`src/rtl/ram_arbiter.sv`:
```
// Two-master arbiter for the single-port data RAM with bus locking, lock timeout and misaligned-store blocking.
// Define RAM_ARB_ROUND_ROBIN_EN for round-robin priority; otherwise m0 has fixed priority.
module ram_arbiter #(
  parameter int unsigned LOCK_MAX = 16
) (
  input  logic        clk,
  input  logic        rst,
  input  logic        m0_req,
  input  logic        m0_lock,
  input  logic        m0_we,
  input  logic [1:0]  m0_mem_ctrl,
  input  logic [31:0] m0_addr,
  input  logic [31:0] m0_wdata,
  output logic        m0_gnt,
  output logic        m0_rvalid,
  output logic [31:0] m0_rdata,
  output logic        m0_err,
  input  logic        m1_req,
  input  logic        m1_lock,
  input  logic        m1_we,
  input  logic [1:0]  m1_mem_ctrl,
  input  logic [31:0] m1_addr,
  input  logic [31:0] m1_wdata,
  output logic        m1_gnt,
  output logic        m1_rvalid,
  output logic [31:0] m1_rdata,
  output logic        m1_err,
  output logic        ram_we,
  output logic [1:0]  ram_mem_ctrl,
  output logic [31:0] ram_address,
  output logic [31:0] ram_data_in,
  input  logic [31:0] ram_data_out
);

  localparam int unsigned CW = $clog2(LOCK_MAX) + 1;
  localparam logic [CW-1:0] LOCK_LAST = CW'(LOCK_MAX - 1);
  localparam logic [1:0] MC_STORE_HW = 2'b01;

  typedef enum logic [1:0] {IDLE, OWN0, OWN1} state_t;

  state_t        state_q, state_d;
  logic [CW-1:0] lock_cnt_q, lock_cnt_d;
  logic          m0_rvalid_q, m0_rvalid_d, m1_rvalid_q, m1_rvalid_d;
  logic          m0_err_q, m0_err_d, m1_err_q, m1_err_d;
  logic          prio_sel;
  logic          any_gnt, illegal;
  logic          sel_we;
  logic [1:0]    sel_ctrl;
  logic [31:0]   sel_addr, sel_wdata;

`ifdef RAM_ARB_ROUND_ROBIN_EN
  logic prio_q, prio_d;
  assign prio_sel = prio_q;
`else
  assign prio_sel = 1'b0;
`endif

  // Grant is gated by reset so nothing reaches the RAM while rst is held.
  always_comb begin
    m0_gnt = 1'b0;
    m1_gnt = 1'b0;
    if (!rst) begin
      case (state_q)
        IDLE: begin
          if (m0_req && m1_req) begin
            m0_gnt = !prio_sel;
            m1_gnt = prio_sel;
          end else begin
            m0_gnt = m0_req;
            m1_gnt = m1_req;
          end
        end
        OWN0:    m0_gnt = m0_req;
        OWN1:    m1_gnt = m1_req;
        default: ;
      endcase
    end
  end

  assign any_gnt   = m0_gnt | m1_gnt;
  assign sel_we    = m1_gnt ? m1_we       : m0_we;
  assign sel_ctrl  = m1_gnt ? m1_mem_ctrl : m0_mem_ctrl;
  assign sel_addr  = m1_gnt ? m1_addr     : m0_addr;
  assign sel_wdata = m1_gnt ? m1_wdata    : m0_wdata;
  assign illegal   = sel_we && (sel_ctrl == MC_STORE_HW) && (sel_addr[1:0] == 2'b11);

  assign ram_we       = any_gnt & sel_we & ~illegal;
  assign ram_mem_ctrl = any_gnt ? sel_ctrl  : '0;
  assign ram_address  = any_gnt ? sel_addr  : '0;
  assign ram_data_in  = any_gnt ? sel_wdata : '0;

  assign m0_rvalid_d = m0_gnt & ~sel_we;
  assign m1_rvalid_d = m1_gnt & ~sel_we;
  assign m0_err_d    = m0_gnt & illegal;
  assign m1_err_d    = m1_gnt & illegal;

  always_comb begin
    state_d    = state_q;
    lock_cnt_d = lock_cnt_q;
`ifdef RAM_ARB_ROUND_ROBIN_EN
    prio_d     = prio_q;
`endif
    case (state_q)
      IDLE: begin
        if (m0_gnt) begin
`ifdef RAM_ARB_ROUND_ROBIN_EN
          prio_d = 1'b1;
`endif
          if (m0_lock) begin
            state_d    = OWN0;
            lock_cnt_d = CW'(1);
          end
        end else if (m1_gnt) begin
`ifdef RAM_ARB_ROUND_ROBIN_EN
          prio_d = 1'b0;
`endif
          if (m1_lock) begin
            state_d    = OWN1;
            lock_cnt_d = CW'(1);
          end
        end
      end
      OWN0: begin
        if (lock_cnt_q == LOCK_LAST) begin
          state_d    = IDLE;
          lock_cnt_d = '0;
`ifdef RAM_ARB_ROUND_ROBIN_EN
          prio_d     = 1'b1;
`endif
        end else if (!m0_lock) begin
          state_d    = IDLE;
          lock_cnt_d = '0;
        end else begin
          lock_cnt_d = lock_cnt_q + 1'b1;
        end
      end
      OWN1: begin
        if (lock_cnt_q == LOCK_LAST) begin
          state_d    = IDLE;
          lock_cnt_d = '0;
`ifdef RAM_ARB_ROUND_ROBIN_EN
          prio_d     = 1'b0;
`endif
        end else if (!m1_lock) begin
          state_d    = IDLE;
          lock_cnt_d = '0;
        end else begin
          lock_cnt_d = lock_cnt_q + 1'b1;
        end
      end
      default: begin
        state_d    = IDLE;
        lock_cnt_d = '0;
      end
    endcase
  end

  always_ff @(posedge clk or posedge rst) begin
    if (rst) begin
      state_q     <= IDLE;
      lock_cnt_q  <= '0;
      m0_rvalid_q <= 1'b0;
      m1_rvalid_q <= 1'b0;
      m0_err_q    <= 1'b0;
      m1_err_q    <= 1'b0;
`ifdef RAM_ARB_ROUND_ROBIN_EN
      prio_q      <= 1'b0;
`endif
    end else begin
      state_q     <= state_d;
      lock_cnt_q  <= lock_cnt_d;
      m0_rvalid_q <= m0_rvalid_d;
      m1_rvalid_q <= m1_rvalid_d;
      m0_err_q    <= m0_err_d;
      m1_err_q    <= m1_err_d;
`ifdef RAM_ARB_ROUND_ROBIN_EN
      prio_q      <= prio_d;
`endif
    end
  end

  assign m0_rvalid = m0_rvalid_q;
  assign m1_rvalid = m1_rvalid_q;
  assign m0_err    = m0_err_q;
  assign m1_err    = m1_err_q;
  assign m0_rdata  = ram_data_out;
  assign m1_rdata  = ram_data_out;

endmodule
```
`config.mk`:
```
export PLATFORM = ihp-sg13g2
export DESIGN_NAME = ram_arbiter
export DESIGN_NICKNAME = d
export VERILOG_FILES = /design/src/rtl/ram_arbiter.sv
export SDC_FILE = /design/constraint.sdc
export NUM_CORES = 1
export LEC_CHECK = 0
export BUFFER_PORTS_ARGS = -buffer_cell sg13g2_buf_2
export CORE_MARGIN = 20
export CORE_UTILIZATION = 30
export CTS_CLUSTER_DIAMETER = 200
export DETAILED_ROUTE_END_ITERATION = 8
export HOLD_SLACK_MARGIN = 0.02
export MAX_ROUTING_LAYER = Metal4
export PLACE_DENSITY = 0.83
export SETUP_SLACK_MARGIN = 0.2
export SYNTH_ARGS = -nofsm -noshare
export SYNTH_HDL_FRONTEND = slang
export SYNTH_SLANG_ARGS = --single-unit
export TNS_END_PERCENT = 30
```
`constraint.sdc`:
```
create_clock -name clk -period 2.2 [get_ports clk]
set_input_delay 0 -clock clk [delete_from_list [all_inputs] [get_ports clk]]
set_output_delay 0 -clock clk [all_outputs]
set_load 0.01 [all_outputs]
```
== Yosys cells after proc, flatten, opt, wreduce, memory -nomap -nowiden ==
Cells that the tools add are included.
Word-level totals
  word-level logic and storage cells: 63
  input bits: 172
  register bits: 11
Operators by class
  muxes and demuxes: 31
  add/subtract/negate cells: 1
  bitwise operators: 9
  eq/ne operators: 10
  reduce and logical (&&, ||, !) cells: 6
Operator list (count)
  32-bit two-way mux: 4
  5-bit two-way mux: 8
  2-bit two-way mux: 10
  3-bit inequality test (second input constant): 5
  5-bit case mux with 3 select lines: 1
  1-bit bitwise AND: 6
  2-bit case mux with 3 select lines: 1
  5-bit by 1-bit adder with 5-bit output (second input constant): 1
  5-bit by 4-bit == test with 1-bit output (second input constant): 1
  1-bit two-way mux: 5
  5-bit AND reduction: 1
  2-bit by 1-bit == test with 1-bit output (second input constant): 2
  2-bit == test (second input constant): 2
  1-bit case mux with 2 select lines: 2
  1-bit logical AND: 3
  3-bit AND reduction: 1
  2-bit zero test: 1
  1-bit NOT: 2
  1-bit bitwise OR: 1

== Logic depth before layout (Yosys ltp) ==
Gate-level depths: netlist of the first run.
  word-level depth: 10
  gate-level depth with buffers: 6
  depth with buffers taken out: 4

== Worst setup path before layout of the first run ==
No wires, ideal clock.
  kind: register to register
  start: register state_q[1]
  end: register m1_err_q (netlist: m1_err)
  required time: 2.082 ns
  setup slack: 1.422 ns
  setup time: 0.118 ns
  arrival: 0.661 ns
  path buffers: 2
  stages on the path, launching flop included: 6
  cells stage by stage: dfrbpq_1 nor2b_2 nor3_2 buf_8 buf_8 and3_1
On the way
  longest elaborated chain between the ends: 8
  elaborated cells between the ends (all ways): 12
RTL lines
  start: declaration: line 41  | state_t state_q, state_d;
  start signal: assignment: line 170  | state_q <= state_d;
  2-bit == test or 2-bit zero test (tied branches): line 63  | case (state_q)
  1-bit case mux with 2 select lines *: line 63
  1-bit two-way mux *: line 62  | if (!rst) begin
  via m1_gnt: line 24  | output logic m1_gnt,
  2-bit two-way mux: line 82  | assign sel_ctrl = m1_gnt ? m1_mem_ctrl : m0_mem_ctrl;
  2-bit by 1-bit == test with 1-bit output: line 85  | assign illegal = sel_we && (sel_ctrl == MC_STORE_HW) && (sel_addr[1:0] == 2'b11);
  1-bit logical AND (2 in series): line 85
  1-bit bitwise AND *: line 95  | assign m1_err_d = m1_gnt & illegal;
  via m1_err_d: line 44  | logic m0_err_q, m0_err_d, m1_err_q, m1_err_d;
  end signal: assignment: line 175  | m1_err_q <= m1_err_d;
  end: declaration: line 44
The timed path passes the listed nets; every way through them passes the cells marked *.
A chain may end at the register's enable or synchronous reset.

== Worst setup path in the final report of the first run ==
  start: register state_q[1]
  end: output ram_address[3]
On the way
  longest elaborated chain between the ends: 5
  elaborated cells between the ends (all ways): 10
RTL lines
  2-bit == test (tied with other cells): line 63
  1-bit case mux with 2 select lines: line 63
  1-bit two-way mux: line 62
  32-bit two-way mux or 1-bit bitwise OR (tied branches): line 83, 80
  32-bit two-way mux *: line 89  | assign ram_address = any_gnt ? sel_addr : '0;
  end: declaration: line 30  | output logic [31:0] ram_address,
Every way passes the cells marked *; elsewhere a longest branch is shown, timed or not.

==> impl_results.md, run 1 <==
- Status: finished clean
- CTS tree: built
- Mux cell area share after synthesis: 0.006044
- Sw frac: 0.2919
- Largest net degree at the start of global routing: 9
- Most frequent cells in the layout: buf_2, inv_1, a22oi_1
- Drt drc: 0
- Die H: 140.1 µm
- First-pass GRT wire length: 19.46 mm
- Initial Util: 0.3185
- Gate count after technology mapping: approximately 280
- Slew @ Worst Pin: about 0.2 ns
- Post-synthesis simple-gate area fraction: 0.1003
- Max-slew violations: 0
- Post-synthesis compound-gate area fraction: 0.2911
- Area leader, netlist: a22oi_1
- Fin crit share: 0.6749
- Routed len/inst: roughly 30 µm
- Final Hold Fails: 0
- CTS max path bufs: 2
- TritonCTS Buffers: 3
- Vias/cell: 5.283
- Most common library cell in the layout ignoring fill and taps: buf_2
- Largest family of logic cells by synthesized area: buffers and inverters
- Dpl ws: 0.9447 ns
- Hold WC Path Type: in -> reg
- Internal: ~0.52 mW
- N_taps: 0
- Skew final: between 0.004 and 0.005 ns
- R2R depth: 5
- Total GRT Usage: 0.1279
- #FFs+latches synth: 11
- DR iter-0 viols: roughly 150
- XOR/XNOR share of the synthesized area: 0.004835
- Synth-to-layout area growth: 61.65%
- FMAX: between 0.6 and 0.7 GHz
- Synth warn: 1
- Syn_nets: between 400 and 500
- Vias in the first global route: roughly 2400
- Synthesized area per cell: between 10 and 15 µm²
- Synth unique cells: 25
- WP data required: ~2.2 ns
- Part of the power in the clock network: 0.128
- Synth top area cells: a22oi_1, dfrbpq_1, buf_1
- Max-cap viol count: 0
- Row Count: 25
- Hold depth: 3
- Clk slew on worst S/H paths: roughly 0.040 ns
- Minimum clock period after layout: approximately 1.5 ns
- Via count: 2483
- Core area: roughly 0.0094 mm²
- DR WL Metal3: 6.252 mm
- Area occupied by multi-input gates: approximately 0.0012 mm²
- Antenna diode count: 0
- Slew HR: 0.9207
- Clock root buffer: buf_4
- Pwr dens: between 150 and 200 mW/mm²
- CP Class: reg -> out
- H-tree depth: 1
- Crit end category: output port
- Worst Path Max Fanout: 8
- Synth Cell Area: between 0.003 and 0.004 mm²
- Setup violators final: 0
- Grt ovf: 0
- GPL Wtd Cong: ~0.8
- Metal2 Routed Length: approximately 7.6 mm
- Sw Pwr: 0.2163 mW
- Final WL: 14.31 mm
- Skew-Pair Late Insertion Delay: between 0.15 and 0.2 ns
- VDD IR-drop max: roughly 1.6 mV
- CTS sink cnt: 11
- CP Launch Type: register
- # fillers: 560
- Seq pwr share: 0.404
- Ports: 309
- WP data arrival: between 1 and 1.5 ns
- Share of cells above drive strength 1: 0.4702
- Share of the synthesized area in the top cell type: 0.2457
- Final net count: 643
- TritonRoute pass-1 iters: 4
- TNS Setup: 0 ns
- CTS resizes: 0
- Sequential fraction of the synthesis area: 0.1795
- Comb power frac: 0.468
- Placed wire-length estimate: about 11 mm
- Storage cell area: ~540 µm²
- Worst setup margin: slightly above 0.7 ns
- Metal4 wire length: ~430 µm
- Leakage power: 327.4 nW
- Pins over their fanout limit: 0
- Post-route ant nets: 0
- RSZ-0062 raised after global routing: no
- Top routing layer in use: Metal4
- Port Buffer Count: about 210
- Die Width: ~140 µm
- Initial antenna violation count: 0
- DIE AREA: between 0.015 and 0.02 mm²
sequential cells by signal, indices dropped and copies added (netlist names):
signal / count
lock_cnt_q: 5
m0_err: 1
m0_rvalid: 1
m1_err: 1
m1_rvalid: 1
state_q: 2
path summary, 6_finish.rpt:
path	startpoint	end	slack (ns)
min in group asynchronous	rst	state_q[0]	0.16
setup reg to reg	state_q[1]	state_q[0]	1.26
hold / removal	m0_addr[0]	m0_err	0.02
max in group asynchronous	rst	m0_rvalid	1.78
hold reg to reg	lock_cnt_q[4]	lock_cnt_q[4]	0.28
setup / recovery	state_q[1]	ram_address[3]	0.72
power by group through the flow:
stage | clock network [mW] | logic (mW) | registers (mW)
after floorplan | 0 | 0.181 | 0.300
after global placement | 0 | 0.273 | 0.301
after detailed placement | 0 | 0.282 | 0.302
after CTS | 0.0967 | 0.345 | 0.299
final | 0.0947 | 0.347 | 0.299
after global routing | 0.104 | 0.373 | 0.300
Yosys cell counts:
cell	count
o21ai_1	2
nand3b_1	1
inv_1	72
nor3_2	1
buf_16	1
and2_1	2
and4_1	1
nor2b_2	1
buf_1	64
a22oi_1	68
dfrbpq_1	11
nand2_1	5
nand2b_1	4
a21oi_1	6
nor2b_1	5
a21o_1	5
nor2_1	4
xor2_1	1
mux2_1	1
nand3_1	2
buf_8	15
nand2b_2	1
nand2_2	1
and3_1	2
nand4_1	1
critical path, cell delays in order, from the launching register on:
cell and delay, ns:
dfrbpq_1 0.23, nor2b_2 0.08, and2_1 0.18, buf_1 0.16
buf_1 0.18, buf_1 0.20, a22oi_1 0.13, inv_1 0.06
buf_2 0.09
what timing repair did:
item                                    4_1_cts  5_1_grt
hold buffers                                 36        0
setup buffers                                 0        0
hold endpoints to repair                     69        0
endpoints found under the setup margin        0        0
metrics by stage:
stage	hold slack (ns)	power, mW	utilization	cells	area (µm²)
after floorplan	0.05278	0.4805	-	277	3005
after global placement	0.00005415	0.5742	0.4473	430	4220
after detailed placement	0.00005415	0.5844	0.4473	430	4220
after CTS	0.02033	0.7404	0.5148	470	4857
after global routing	0.03856	0.7769	0.5148	470	4857
final	0.02304	0.7408	0.5148	470	4857
layout make-up:
| type | instances | share of cell area |
|---|---|---|
| timing repair buffer | 269 | 0.5491 |
| multi-input combinational | 114 | 0.2492 |
| sequential | 11 | 0.1109 |
| inverter | 72 | 0.08069 |
| clock buffer | 3 | 0.008965 |
| clock inverter | 1 | 0.001121 |
per-layer routing:
metal	GRT usage	vias up
Metal1	-	1241
Metal2	0.2442	1162
Metal5	-	-
Metal4	0	0
Metal3	0.1366	80
cell families (layout without fill, tap and decap cells):
group | after synthesis | in the layout
multiplexers | 1 | 1
flip-flops | 11 | 11
XOR/XNOR | 1 | 1
AND/OR/NAND/NOR | 31 | 31
buffers and inverters | 152 | 345
AO/OA/AOI/OAI | 81 | 81
No activity file was read; power rests on OpenSTA's default activity.
==> run 2: changes to the inputs <==
--- a/config.mk
+++ b/config.mk
@@ -7,12 +7,12 @@
 export LEC_CHECK = 0
 export BUFFER_PORTS_ARGS = -buffer_cell sg13g2_buf_2
 export CORE_MARGIN = 20
-export CORE_UTILIZATION = 30
+export CORE_UTILIZATION = 29
 export CTS_CLUSTER_DIAMETER = 200
 export DETAILED_ROUTE_END_ITERATION = 8
 export HOLD_SLACK_MARGIN = 0.02
 export MAX_ROUTING_LAYER = Metal4
-export PLACE_DENSITY = 0.83
+export PLACE_DENSITY = 0.84
 export SETUP_SLACK_MARGIN = 0.2
 export SYNTH_ARGS = -nofsm -noshare
 export SYNTH_HDL_FRONTEND = slang
==> constraint.sdc (replaced) <==
create_clock -name clk -period 1.3 [get_ports clk]
set_input_delay 0 -clock clk [delete_from_list [all_inputs] [get_ports clk]]
set_output_delay 0 -clock clk [all_outputs]
set_load 0.01 [all_outputs]
==> impl_results.md, run 2 (synthesized netlist as in run 1, its figures left out) <==
- Status: finished clean
- Ports: 309 (unchanged)
- VDD IR-drop max: 2.169 mV (+38%)
- N_taps: 0 (unchanged)
- Fin crit share: 0.8257
- Fin util: 0.5108 (-0.004053)
- CTS max path bufs: 2 (unchanged)
- Final Hold Fails: 0 (unchanged)
- Synth-to-layout area growth: 69.20%
- Leakage power: 353.6 nW (+8.0%)
- GPL Wtd Cong: 0.7979 (unchanged)
- Row Count: 26 (+4.0%)
- H-tree depth: 1 (unchanged)
- First-pass GRT wire length: 19.63 mm (+0.89%)
- Vias in the first global route: 2538 (+7.3%)
- Most frequent cells in the layout: buf_2, inv_1, a22oi_1
- Pwr dens: 253.6 mW/mm² (+66%)
- Max-cap viol count: 0 (unchanged)
- Vias/cell: 5.230 (-1.0%)
- WHS: 0.02700 ns (+0.003962 ns)
- GRT Max-Usage Layer: Metal2
- Crit end category: output port
- Most common library cell in the layout ignoring fill and taps: buf_2
- Core area: 0.009954 mm² (+5.5%)
- DIE AREA: 0.02010 mm² (+2.5%)
- CTS sink cnt: 11 (unchanged)
- FMAX: 0.9316 GHz
- WP data required: 1.30 ns (-0.90 ns)
- Share of cells above drive strength 1: 0.4938 (+0.02356)
- Routed len/inst: 30.30 µm (-0.47%)
- TNS Setup: 0 ns (unchanged)
- Final WL: 14.60 mm (+2.1%)
- CTS tree: built
- Grt ovf: 0 (unchanged)
- Minimum clock period after layout: approximately 1.1 ns
- Placed wire-length estimate: 10.96 mm (-0.20%)
- Metal4 global-route usage: 0.001178 (+0.001178)
- Total GRT Usage: 0.1266 (-0.001259)
- Tot Pwr: 1.289 mW (+74%)
- Post-route ant nets: 0 (unchanged)
- Max FFs per register: 5 (unchanged)
- Skew-Pair Late Insertion Delay: 0.17 ns (about the same)
- Max-slew violations: 0 (unchanged)
- RSZ-0062 raised after global routing: yes
- CP Launch Type: register
- Grt Metal3 use: 0.1527 (+0.01613)
- TritonCTS Buffers: 3 (unchanged)
- Final net count: 655 (+1.9%)
- Slew @ Worst Pin: 0.2154 ns (+0.01671 ns)
- Metal2 Resource Use GR: 0.2175 (-0.02673)
- Largest Register: lock_cnt_q
- Antenna diode count: 0 (unchanged)
- Skew final: 0.004654 ns (+0.0004553 ns)
- Initial antenna violation count: 0 (unchanged)
- Initial Util: 0.3019 (-0.01660)
- WP data arrival: 1.07 ns (-0.41 ns)
- Hold WC Path Type: in -> reg
- Die Width: 141.8 µm (+1.2%)
- Slew HR: 0.9141 (-0.006666)
- Port Buffer Count: 212 (unchanged)
- Clk slew on worst S/H paths: 0.04 ns (about the same)
- DR iter-0 viols: 148 (-3.9%)
- Clock root buffer: buf_4
- Drt drc: 0 (unchanged)
- Setup violators final: 0 (unchanged)
- TritonRoute pass-1 iters: 4 (unchanged)
- Via count: 2521 (+1.5%)
- Pins over their fanout limit: 0 (unchanged)
- CP Class: reg -> out
- Largest regs: lock_cnt_q: 5 flops, state_q: 2 flops
- Worst Path Max Fanout: 8 (unchanged)
- Die H: 141.8 µm (+1.2%)
- Largest net degree at the start of global routing: 9 (unchanged)
==> run 2: cell count changes in the layout (fill, tap and decap cells not counted), sizes merged <==
| cell | delta |
|---|---|
| buf | +12 |
==> run 2: worst paths after layout <==
path | startpoint | endpoint | slack [ns] | cells past startpoint
max | state_q[1] | ram_data_in[15] | 0.23 | 8
min | m0_addr[0] | m0_err | 0.03 | 3
max reg2reg | state_q[1] | lock_cnt_q[3] | 0.35 | 5
min reg2reg | lock_cnt_q[4] | lock_cnt_q[4] | 0.27 | 2
max in group asynchronous | rst | m0_err | 0.88 | 3
min in group asynchronous | rst | lock_cnt_q[0] | 0.13 | 2
==> run 2: per-layer routing <==
layer / up-vias / part of all wire / routed length, µm
Metal5: - / 0 / 0
Metal4: 0 / 0.020 / 294
Metal3: 68 / 0.47 / 6877
Metal2: 1191 / 0.51 / 7433
Metal1: 1262 / - / -
==> run 2: per-stage QoR <==
| stage | setup WS, ns | cells | instance area (µm²) |
|---|---|---|---|
| after detailed placement | 0.2640 | 439 | 4304 |
| after CTS | 0.1783 | 480 | 4968 |
| after global placement | 0.3279 | 438 | 4297 |
| after global routing | 0.1571 | 482 | 5084 |
| final | 0.2266 | 482 | 5084 |
| after floorplan | 0.5215 | 277 | 3005 |
==> run 2: what timing repair did <==
item	in CTS	in global routing
pin swaps	1	2
gates resized for setup	7	20
hold buffers	36	0
gates cloned	0	0
endpoints found under the setup margin	43	60
setup buffers	1	2
endpoints found under the hold margin	69	0
==> run 2: where the power goes <==
part           total (mW)  internal (mW)  switching [mW]
registers           0.506          0.489          0.0172
logic               0.622          0.338           0.284
clock network       0.161         0.0871          0.0735
total                1.29          0.914           0.375
==> run 2: worst max-delay path, stage by stage (launching register included) <==
cell and delay [ns]:
dfrbpq_2 0.21, nor2b_2 0.07, and2_1 0.11, buf_4 0.11, buf_1 0.08, buf_4 0.11, a22oi_1 0.08, inv_1 0.05
buf_2 0.09
==> run 2: cell type report <==
cell class | instances | area, µm²
Multi-Input combinational cell | 114 | 1210
Clock buffer | 3 | 43.55
Fill cell | 585 | 4870
Clock inverter | 1 | 5.443
Inverter | 72 | 391.9
Sequential cell | 11 | 540.7
Timing Repair Buffer | 281 | 2892
==> run 3: changes to the inputs <==
--- a/config.mk
+++ b/config.mk
@@ -7,12 +7,12 @@
 export LEC_CHECK = 0
 export BUFFER_PORTS_ARGS = -buffer_cell sg13g2_buf_2
 export CORE_MARGIN = 20
-export CORE_UTILIZATION = 29
+export CORE_UTILIZATION = 30
 export CTS_CLUSTER_DIAMETER = 200
 export DETAILED_ROUTE_END_ITERATION = 8
 export HOLD_SLACK_MARGIN = 0.02
 export MAX_ROUTING_LAYER = Metal4
-export PLACE_DENSITY = 0.84
+export PLACE_DENSITY = 0.83
 export SETUP_SLACK_MARGIN = 0.2
 export SYNTH_ARGS = -nofsm -noshare
 export SYNTH_HDL_FRONTEND = slang
==> constraint.sdc (replaced) <==
create_clock -name clk -period 1.11 [get_ports clk]
set_input_delay 0 -clock clk [delete_from_list [all_inputs] [get_ports clk]]
set_output_delay 0 -clock clk [all_outputs]
set_load 0.01 [all_outputs]
==> impl_results.md, run 3 (synthesized netlist as in run 1, its figures left out) <==
- Status: finished clean
- CTS max path bufs: 2 (unchanged)
- Most frequent cells in the layout: buf_2, inv_1, a22oi_1
- Largest Register: lock_cnt_q
- Vias/cell: 5.396 (+3.2%)
- Flop-to-flop setup slack: 0.12 ns (-0.23 ns)
- Clock root buffer: buf_4
- Port Buffer Count: 212 (unchanged)
- Ports: 309 (unchanged)
- TritonCTS Buffers: 3 (unchanged)
- Routed len/inst: 31.38 µm (+3.6%)
- CTS tree: built
- Core area: 0.009435 mm² (-5.2%)
- Max-slew violations: 0 (unchanged)
- Final net count: 663 (+1.2%)
- Initial Util: 0.3185 (+0.01660)
- WP data arrival: 1.06 ns (about the same)
- Crit end category: output port
- Vias in the first global route: 2467 (-2.8%)
- Seq pwr share: 0.362 (-0.030)
- Final Hold Fails: 0 (unchanged)
- Post-route ant nets: 0 (unchanged)
- VDD IR-drop max: 10.96 mV (+410%)
- Sw Pwr: 0.4682 mW (+25%)
- Drt drc: 0 (unchanged)
- Final WL: 15.38 mm (+5.3%)
- WHS: 0.02194 ns (-0.005063 ns)
- Max FFs per register: 5 (unchanged)
- DIE AREA: 0.01962 mm² (-2.4%)
- GPL Wtd Cong: 0.7970 (-0.11%)
- Skew final: 0.003618 ns (-0.001036 ns)
- CTS sink cnt: 11 (unchanged)
- Pins over their fanout limit: 0 (unchanged)
- H-tree depth: 1 (unchanged)
- Part of the power in the clock network: 0.118 (-0.007)
- Hold WC Path Type: in -> reg
- Slew HR: 0.9169 (+0.002814)
- Critical R2R Capture: lock_cnt_q[2]
- Minimum clock period after layout: roughly 1.1 ns
- Initial antenna violation count: 0 (unchanged)
- Max-cap viol count: 0 (unchanged)
- Worst r2r src: state_q[0]
- Antenna diode count: 0 (unchanged)
- FMAX: around 0.95 GHz
- CP Class: reg -> out
- TritonRoute pass-1 iters: 4 (unchanged)
- Setup violators final: 0 (unchanged)
- Synth-to-layout area growth: 89.73%
- Sw frac: 0.2861 (-0.004798)
- Placed wire-length estimate: 11.02 mm (+0.57%)
- Die H: 140.1 µm (-1.2%)
- Clk slew on worst S/H paths: 0.05 ns (about the same)
- First-pass GRT wire length: 19.97 mm (+1.7%)
- Leakage power: 301.6 nW (-15%)
- WP data required: 1.11 ns (-0.19 ns)
- Hold depth: 3 (unchanged)
- DR iter-0 viols: 186 (+26%)
- RSZ-0062 raised after global routing: yes
- Via count: 2644 (+4.9%)
- Share of cells above drive strength 1: 0.5265 (+0.03275)
- Grt ovf: 0 (unchanged)
- Slew @ Worst Pin: 0.2084 ns (-0.007055 ns)
- Skew-Pair Late Insertion Delay: 0.17 ns (about the same)
- Pwr dens: 287.1 mW/mm² (+13%)
- Total GRT Usage: 0.1303 (+0.003627)
- Row Count: 25 (-3.8%)
- Worst Hold End: m0_err
- Fin crit share: 0.9522
- Internal: 1.168 mW (+28%)
- Largest net degree at the start of global routing: 9 (unchanged)
- Most common library cell in the layout ignoring fill and taps: buf_2
- Worst Path Max Fanout: 6 (-2)
- Largest regs: lock_cnt_q: 5 flops, state_q: 2 flops
- Comb power frac: 0.520 (+0.037)
- Beginning of the worst hold path: m0_addr[1]
- TNS Setup: 0 ns (unchanged)
- R2R depth: 6 (+1)
- N_taps: 0 (unchanged)
- Die Width: 140.1 µm (-1.2%)
- CP Launch Type: register
==> run 3: cell types whose count changed in the layout (fill, tap and decap cells not counted) <==
cell           previous run  this run
dlygate4sd3_1            36        35
buf_2                   220       218
and2_2                    0         1
buf_1                    15         8
dfrbpq_2                  1         2
nor2b_1                   5         3
dfrbpq_1                 10         9
buf_8                     6        16
and2_1                    2         1
buf_16                    0        11
nor2b_2                   1         3
buf_4                     7         4
==> run 3: timing repair <==
action                                  in CTS  in global routing
hold buffers                                35                  0
endpoints found under the setup margin      69                 75
pin swaps                                    3                 19
setup buffers                                8                  8
endpoints found under the hold margin       69                  0
gates resized for setup                     36                 38
==> run 3: critical path: stages, from the launching register on <==
cell and delay (ns):
dfrbpq_2 0.19, nor2b_2 0.07, and2_2 0.13, buf_8 0.10, buf_16 0.07, buf_1 0.09, a22oi_1 0.09, inv_1 0.05
buf_2 0.09
==> run 3: power by group through the flow <==
stage / Combinational, mW / Clock [mW] / Sequential [mW]
3_5_place_dp: 0.577 / 0 / 0.600
3_3_place_gp: 0.561 / 0 / 0.599
4_1_cts: 0.744 / 0.195 / 0.592
6_report: 0.852 / 0.193 / 0.592
5_1_grt: 0.905 / 0.212 / 0.594
2_1_floorplan: 0.359 / 0 / 0.594
==> run 3: metrics by stage <==
step / power [mW] / area [µm²] / worst slack (ns) / utilization / instances
2_1_floorplan: 0.9523 / 3005 / 0.3315 / - / 277
3_3_place_gp: 1.160 / 4333 / 0.1831 / 0.4592 / 435
3_5_place_dp: 1.176 / 4333 / 0.1081 / 0.4592 / 435
4_1_cts: 1.531 / 5196 / 0.08650 / 0.5508 / 482
5_1_grt: 1.711 / 5701 / 0.006468 / 0.6042 / 490
6_report: 1.637 / 5701 / 0.05304 / 0.6042 / 490
==> run 3: metal layers <==
layer	wire, µm	vias up	track usage
Metal1	-	1284	-
Metal2	8258	1241	0.2490
Metal5	0	-	-
Metal4	717	0	0
Metal3	6401	119	0.1389
==> run 3: worst max path at each step <==
stage	to	cells past startpoint	from	slack (ns)
global placement	ram_address[12]	8	state_q[1]	0.18
finish	ram_data_in[4]	8	state_q[1]	0.05
detailed placement	ram_address[14]	7	state_q[1]	0.11
floorplan	m1_err	5	state_q[1]	0.33
global route	ram_address[26]	8	state_q[1]	0.006
CTS	ram_data_in[23]	8	state_q[1]	0.09
==> run 3: cell type report <==
cell class	count	area (µm²)
repair buffers	289	3498
clock inverters	1	5.443
flip-flops and latches	11	542.5
fillers	501	3734
inverters	72	391.9
clock buffers	3	43.55
multi-input cells	114	1219
